--- src/rtl/add8_accum.sv ---
// Frame accumulator behind the 8-bit adder: sums COUNT accepted samples and
// hands each frame total downstream on a valid/ready port with an overflow flag.
module add8_accum #(
    parameter int WIDTH     = 8,
    parameter int ACC_WIDTH = 16,
    parameter int COUNT     = 4,
    parameter int SATURATE  = 0
) (
    input  logic                 CLK,
    input  logic                 ASYNCRESETN,
    input  logic [WIDTH-1:0]     I,
    input  logic                 I_valid,
    output logic                 I_ready,
    input  logic                 CLR,
    output logic [ACC_WIDTH-1:0] O,
    output logic                 O_valid,
    input  logic                 O_ready,
    output logic                 O_ovf
);

    typedef enum logic {ACCUM, EMIT} state_t;

    state_t               state;
    state_t               state_next;
    logic [ACC_WIDTH-1:0] acc;
    logic [7:0]           cnt;
    logic                 ovf;
    logic                 accept;
    logic                 emit;
    logic                 last;
    logic [ACC_WIDTH:0]   add_res;

    // Returns {carry, value}; with saturation the value pins at all-ones and
    // stays there because any further non-zero add carries again.
    function automatic logic [ACC_WIDTH:0] add_sat(input logic [ACC_WIDTH-1:0] a,
                                                   input logic [WIDTH-1:0]     b);
        logic [ACC_WIDTH:0] s;
        s = {1'b0, a} + {{(ACC_WIDTH + 1 - WIDTH){1'b0}}, b};
        if ((SATURATE != 0) && s[ACC_WIDTH]) begin
            return {1'b1, {ACC_WIDTH{1'b1}}};
        end
        return s;
    endfunction

    assign accept  = I_valid & I_ready;
    assign emit    = O_valid & O_ready;
    assign last    = (cnt == 8'(COUNT - 1));
    assign add_res = add_sat(acc, I);

    always_ff @(posedge CLK or negedge ASYNCRESETN) begin
        if (!ASYNCRESETN) begin
            state <= ACCUM;
        end else begin
            state <= state_next;
        end
    end

    always_comb begin
        state_next = state;
        if (CLR) begin
            state_next = ACCUM;
        end else if (accept && last) begin
            state_next = EMIT;
        end else if (emit) begin
            state_next = ACCUM;
        end
    end

    // In EMIT the upstream may only move when the held result is leaving.
    always_comb begin
        I_ready = 1'b1;
        if (state == EMIT) begin
            I_ready = O_ready;
        end
    end

    // acc/cnt/ovf are zero whenever a result is held, so an accept in EMIT
    // naturally starts the next frame from a clean accumulator.
    always_ff @(posedge CLK or negedge ASYNCRESETN) begin
        if (!ASYNCRESETN) begin
            acc     <= '0;
            cnt     <= '0;
            ovf     <= 1'b0;
            O       <= '0;
            O_valid <= 1'b0;
            O_ovf   <= 1'b0;
        end else if (CLR) begin
            acc     <= '0;
            cnt     <= '0;
            ovf     <= 1'b0;
            O_valid <= 1'b0;
        end else begin
            if (emit) begin
                O_valid <= 1'b0;
            end
            if (accept) begin
                if (last) begin
                    O       <= add_res[ACC_WIDTH-1:0];
                    O_ovf   <= ovf | add_res[ACC_WIDTH];
                    O_valid <= 1'b1;
                    acc     <= '0;
                    cnt     <= '0;
                    ovf     <= 1'b0;
                end else begin
                    acc <= add_res[ACC_WIDTH-1:0];
                    cnt <= cnt + 8'd1;
                    ovf <= ovf | add_res[ACC_WIDTH];
                end
            end
        end
    end

endmodule

--- config.mk ---
export PLATFORM = ihp-sg13g2
export DESIGN_NAME = add8_accum
export DESIGN_NICKNAME = d
export VERILOG_FILES = /design/src/rtl/add8_accum.sv
export SDC_FILE = /design/constraint.sdc
export NUM_CORES = 1
export LEC_CHECK = 0
export BUFFER_PORTS_ARGS = -buffer_cell sg13g2_buf_2
export CAP_MARGIN = 10
export CORE_ASPECT_RATIO = 1.75
export CORE_MARGIN = 20
export CORE_UTILIZATION = 45
export CTS_BUF_LIST = sg13g2_buf_8
export DETAILED_ROUTE_END_ITERATION = 6
export GPL_ROUTABILITY_DRIVEN = 1
export HOLD_SLACK_MARGIN = 0.03
export PLACE_DENSITY = 0.75
export SLEW_MARGIN = 10
export SYNTH_ARGS = -nofsm -noshare
export SYNTH_HDL_FRONTEND = slang
export SYNTH_SLANG_ARGS = --single-unit
--- constraint.sdc ---
create_clock -name CLK -period 1.35 [get_ports CLK]
set_input_delay 0.27 -clock CLK [delete_from_list [all_inputs] [get_ports CLK]]
set_output_delay 0.27 -clock CLK [all_outputs]
set_load 0.01 [all_outputs]
==> qor.yml, run 1 <==
drive_gt1_frac: 0.189
crit_top_cell: "buf_1"
synth_nets: 312
numCtsBuffers: 9
drv_fanout: 0
place_ws_ns: -0.191
timing.fmax_mhz: 739
grt_setup_unrepaired: "true"
grt_pass1_wl_um: 15100
maxCapViolations: 0
fin_hold_ws_ns: 0.271
place_inst: 397
multiInputGateArea_sq_um: 2400
busiest_layer: "Metal2"
syn-cell-area_sq_um: 4690
path_cells: "a22oi_1, buf_1, or3_1, nand3_1, buf_1, a21oi_2, nor3_2, buf_2, o21ai_1, a21o_1"
cts_tree: "done"
routed_wl_um: 9340
maxSlewHeadroom: 0.906
gp_congestion: 0.506
worst_path_dominant_cell_family: "compound AO/OA/AOI/OAI gates"
metal3WireLength_um: 3300
fp.dieW_um: 117
fillers: 566
setup_ws_ns: -0.00312
layout_commonest_cell: "buf_1"
clock_sinks: 44
grt_max_degree: 9
syn_to_final_growth_pct: 24.9
finalCritPeriodShare: 1.00
cp-end-kind: "flip-flop"
critPathRequiredTime_ns: 1.40
io_pins: 32
cpPeakStageDelay_ns: 0.19
antenna_found_initial: 0
metal4_usage: 0.00324
taps: 0
die_area_sq_um: 20500
grt.overflow.total: 0
fin_skew_ns: 0.00380
use_metal2: 0.185
hpwl_um: 7280
critical_path_class: "reg -> reg"
synth_top_area_frac: 0.459
yosysUniqueCellTypes: 31
mostFrequentLayoutCells: "buf_1, buf_2, dfrbpq_1"
finalHoldViolations: 0
start_kind: "flip-flop"
synth_area_leaders: "dfrbpq_1, o21ai_1, nand2_1"
h-tree-depth: 3
path_clk_slew_ns: 0.03
ant_nets: 0
die_y_um: 175
root_buffer: "buf_8"
drt_iter0_markers: 100
via_per_inst: 5.93
wl_per_cell_um: 22.3
row_count: 35
ys_ff_latch: 44
yosysWarnings: 1
metal4WireLength_um: 444
grt_pass1_vias: 2442
fin_nets: 430
critPathMaxFanout: 4
start_util: 0.462
regArea_sq_um: 2160
worstHoldPathType: "in -> reg"
antennaDiodeCount: 0
drt_pass1_iterations: 4
finalSetupViolCount: 1
max-vdd-ir-drop_mv: 5.74
grt_use_total: 0.0644
num_vias: 2485
insertion_delay_ns: 0.17
coreArea_sq_um: 10200
io_buffers: 31
final_cells: 419
min_period_ns: 1.35
yosysSeqAreaShare: 0.459
p_leak_uw: 0.301
cp_slowest_cell: "dfrbpq_2"
drc: 0
syn_area_per_cell_sq_um: 15.7
violations: "negative setup slack"
tightestPinTransition_ns: 0.236
slew_viol_final: 0
crit_buf_inv: 3
hold_buffers: 0
drt-metal2-wl_um: 5560
p_per_area_nw_per_um2: 569
yosysTopAreaCell: "dfrbpq_1"
status: "finished with violations"
crit_arrival_ns: 1.41
cts_max_path_buffers: 2
grt.metal3_usage: 0.0830
synthCells: 299
[Yosys cell counts (all sizes together)]
cell    count
a221oi      2
nor3       10
nand2b      9
nand3      15
nor2       27
nand3b      4
and2        6
nand2      39
nor4        5
nand4       6
mux2        4
and4        1
or4         2
buf        11
or3         2
or2         3
nor2b       3
o21ai      35
dfrbpq     44
and3        1
xnor2      11
inv        10
a21o       18
a22oi       5
xor2       15
a21oi      11
[through the flow]
step | setup TNS (ns) | total power [uW] | util | cell area (sq um)
2_1_floorplan | 0 | 2280 | - | 4690
3_3_place_gp | -2.07 | 2470 | 0.540 | 5490
3_5_place_dp | -3.10 | 2490 | 0.540 | 5490
4_1_cts | 0 | 3340 | 0.570 | 5790
5_1_grt | -1.62 | 3470 | 0.577 | 5860
6_report | -0.00312 | 3330 | 0.577 | 5860
[kinds of logic (layout without fill, tap and decap cells)]
group | Yosys count | in the layout | synth area share
muxes | 4 | 4 | 0.0155
and+or+nand+nor | 133 | 133 | 0.249
xor gates and xnor gates | 26 | 26 | 0.0804
DFF | 44 | 44 | 0.459
buffers and inverters | 21 | 141 | 0.0406
AOI/OAI and AO/OA | 71 | 71 | 0.155
[flip-flops by register name, summed over array words and instances, names as in the netlist]
register  flops
O            16
acc          16
cnt           8
O_ovf         1
O_valid       1
ovf           1
state         1
[metal layers]
layer | vias to the layer above | part of all wire
Metal5 | - | 0.0028
Metal4 | 2 | 0.048
Metal3 | 74 | 0.35
Metal2 | 1097 | 0.60
Metal1 | 1312 | -
[worst register-to-register path, stage by stage, from the launching register on]
cell and delay [ns]:
dfrbpq_2 0.19, a22oi_1 0.17, buf_1 0.11, or3_1 0.08, nand3_1 0.10, buf_1 0.10
a21oi_2 0.08, nor3_2 0.05, buf_2 0.10, o21ai_1 0.13, a21o_1 0.13
[worst paths after layout]
| path | start | endpoint | slack (ns) | cells past startpoint |
|---|---|---|---|---|
| worst min register to register | O[15]$_DFFE_PN0P_ | O[15]$_DFFE_PN0P_ | 0.28 | 2 |
| worst max-delay path | acc[1]$_DFFE_PN0P_ | acc[15]$_DFFE_PN0P_ | -0.003 | 10 |
| max in group asynchronous | ASYNCRESETN | O[6]$_DFFE_PN0P_ | 0.64 | 3 |
| worst min-delay path | O_ready | O_valid$_DFF_PN0_ | 0.27 | 2 |
| min in group asynchronous | ASYNCRESETN | cnt[2]$_DFFE_PN0P_ | 0.35 | 1 |
| worst max register to register | acc[1]$_DFFE_PN0P_ | acc[15]$_DFFE_PN0P_ | -0.003 | 10 |
[area by class of cell]
type | instances | share of cell area
Multi-Input combinational cell | 234 | 0.409
Sequential cell | 44 | 0.369
Timing Repair Buffer | 118 | 0.173
Clock buffer | 9 | 0.0362
Inverter | 10 | 0.00929
Clock inverter | 4 | 0.00372
[where the power goes]
group	internal (uW)	switching [uW]
clock network	498	329
logic	240	296
registers	1920	48.5
total	2660	673
[timing repair]
item	CTS	global route
pin swaps	9	11
gates resized for setup	7	10
hold endpoints to repair	0	0
setup endpoints to repair	16	24
setup buffers	6	4
cloned	0	0
Note: power is estimated with default switching activity, not from simulation.
==> run 2: changes to the inputs <==
- PLACE_DENSITY: 0.75 -> 0.72
- SKIP_LAST_GASP: default -> 1
- clock period: 1.35 -> 1.7 ns (I/O delays scaled with it)
==> run 2 against run 1 <==
The flow now finishes without violations. Critical path type unchanged. Non-clock buffer count down 54. Critical endpoint is now O[11]$_DFFE_PN0P_. Sequential share of layout area up 3.6 points. Global-route usage down 0.31 points. Fmax down 12%. Highest routed layer is now Metal4. Final area down 9.1%.
==> qor.yml, run 2 (synthesis results as in run 1) <==
finalHoldViolations: 0  # unchanged
insertion_delay_ns: 0.17  # about the same
die_area_sq_um: 20500  # unchanged
numCtsBuffers: 9  # unchanged
row_count: 35  # unchanged
maxSlewHeadroom: 0.878  # was 0.906
hp-start: "O[4]$_DFFE_PN0P_"  # was O_ready
antennaDiodeCount: 0  # unchanged
post-cts-setup-buffers: 0  # was 6
via_per_inst: 6.26  # was 5.93
finalCritPeriodShare: 0.909  # was 1.00
critPathMaxFanout: 8  # was 4
fp.dieW_um: 117  # unchanged
cts_tree: "done"  # unchanged
cpPeakStageDelay_ns: 0.25  # was 0.19 ns
reg.largest.list: "O (16), acc (16), cnt (8)"  # unchanged
hpwl_um: 6870  # was 7280 um
h-tree-depth: 3  # unchanged
taps: 0  # unchanged
fillers: 612  # was 566
io_pins: 32  # unchanged
worstHoldPathType: "reg -> reg"  # was in -> reg
layout_commonest_cell: "dfrbpq_1"  # was buf_1
grt_pass1_vias: 2258  # was 2442
die_y_um: 175  # unchanged
cp_slowest_cell: "dfrbpq_1"  # was dfrbpq_2
start_util: 0.462  # unchanged
hold_depth: 2  # unchanged
gp_congestion: 0.506  # about the same
hold_buffers: 0  # unchanged
fin_skew_ns: 0.00171  # was 0.00380 ns
r2r-start: "acc[6]$_DFFE_PN0P_"  # was acc[1]$_DFFE_PN0P_
drive_gt1_frac: 0.129  # was 0.189
syn_to_final_growth_pct: 13.5  # was 24.9%
fin_tns_setup_ns: 0  # was -0.00312 ns
routed_wl_um: 8670  # was 9340 um
status: "finished clean"  # was finished with violations
fin_nets: 376  # was 430
min_to: "O[4]$_DFFE_PN0P_"  # was O_valid$_DFF_PN0_
grt_use_total: 0.0613  # was 0.0644
maxCapViolations: 0  # unchanged
critPathRequiredTime_ns: 1.74  # was 1.40 ns
cp-end-kind: "flip-flop"  # unchanged
coreArea_sq_um: 10200  # unchanged
path_clk_slew_ns: 0.03  # about the same
io_buffers: 31  # unchanged
start_kind: "flip-flop"  # unchanged
cts_max_path_buffers: 2  # unchanged
mostFrequentLayoutCells: "dfrbpq_1, nand2_1, o21ai_1, buf_2, buf_1"  # was buf_1, buf_2, dfrbpq_1
crit_arrival_ns: 1.59  # was 1.41 ns
finalSetupViolCount: 0  # was 1
crit_buf_inv: 0  # was 3
ant_nets: 0  # unchanged
drv_fanout: 0  # unchanged
r2r_cells: 7  # was 10
timing.fmax_mhz: 647  # was 739 MHz
root_buffer: "buf_8"  # unchanged
tightestPinTransition_ns: 0.306  # was 0.236 ns
num_vias: 2285  # was 2485
p_per_area_nw_per_um2: 483  # was 569 nW/um^2
cts_resized: 0  # was 7
max-vdd-ir-drop_mv: 4.02  # was 5.74 mV
drt_pass1_iterations: 4  # unchanged
antenna_found_initial: 0  # unchanged
clock_sinks: 44  # unchanged
grt_max_degree: 9  # unchanged
drt_iter0_markers: 69  # was 100
path_cells: "xor2_1, nand2_1, nor4_2, a21o_1, nand4_1, xor2_1, o21ai_1"  # was a22oi_1, buf_1, or3_1, nand3_1, buf_1, a21oi_2, nor3_2, buf_2, o21ai_1, a21o_1
crit_top_cell: "xor2_1"  # was buf_1
grt.overflow.total: 0  # unchanged
worst_path_dominant_cell_family: "simple AND/OR/NAND/NOR gates"  # was compound AO/OA/AOI/OAI gates
wl_per_cell_um: 23.8  # was 22.3 um
drc: 0  # unchanged
critical_path_class: "reg -> reg"  # unchanged
reg2reg_slack_ns: 0.16  # was -0.003 ns
fin_hold_ws_ns: 0.278  # was 0.271 ns
slew_viol_final: 0  # unchanged
grt_pass1_wl_um: 14000  # was 15100 um
p_leak_uw: 0.322  # was 0.301 uW
regToRegEndpoint: "O[11]$_DFFE_PN0P_"  # was acc[15]$_DFFE_PN0P_
min_period_ns: 1.54  # was 1.35 ns
grt_setup_unrepaired: "false"  # was true
==> run 2: changes by cell type in the layout (fill, tap and decap cells not counted), moves of 3 or more <==
cell,previous run,this run
nand2_1,36,39
buf_1,62,28
buf_8,12,9
buf_2,51,35
nand2_2,3,0
==> run 2: report_power, final <==
group          switching, uW  internal [uW]  total, uW
Sequential              45.9           1520       1570
Combinational            196            143        339
Clock                    268            396        664
Total                    511           2060       2570
==> run 2: worst max path at each step <==
stage	from	end	slack (ns)	cells after the start
after floorplan	I[6]	acc[11]$_DFFE_PN0P_	0.28	8
after global placement	I[6]	acc[14]$_DFFE_PN0P_	0.08	8
after detailed placement	I[6]	acc[11]$_DFFE_PN0P_	0.04	8
after CTS	acc[6]$_DFFE_PN0P_	acc[11]$_DFFE_PN0P_	0.15	7
after global routing	acc[6]$_DFFE_PN0P_	acc[11]$_DFFE_PN0P_	0.02	7
final	acc[6]$_DFFE_PN0P_	O[11]$_DFFE_PN0P_	0.16	7
==> run 2: final cells by class <==
type,instances,area [sq um],share of cell area
Clock buffer,9,212,0.0399
Clock inverter,4,21.8,0.00409
Inverter,10,54.4,0.0102
Multi-Input combinational cell,234,2350,0.441
Sequential cell,44,2160,0.405
Timing Repair Buffer,64,535,0.101
==> run 2: metal layers <==
| layer | up-vias | routed length, um | global-route usage |
|---|---|---|---|
| Metal4 | 0 | 334 | 0 |
| Metal5 | - | 0 | 0 |
| Metal2 | 1036 | 5080 | 0.181 |
| Metal3 | 46 | 3260 | 0.0776 |
| Metal1 | 1203 | - | - |
==> run 2: through the flow <==
step | cell area, sq um | util | setup slack, ns | cells | power (uW)
floorplan | 4690 | - | 0.275 | 299 | 1810
global placement | 5090 | 0.501 | 0.0834 | 352 | 1920
detailed placement | 5090 | 0.501 | 0.0407 | 352 | 1930
CTS | 5330 | 0.524 | 0.151 | 365 | 2590
global route | 5330 | 0.524 | 0.0241 | 365 | 2680
finish | 5330 | 0.524 | 0.156 | 365 | 2570
==> run 2: tightest hold or removal path: stages (launching register included) <==
cell and delay (ns):
dfrbpq_1 0.17, nand2_1 0.04, o21ai_1 0.04
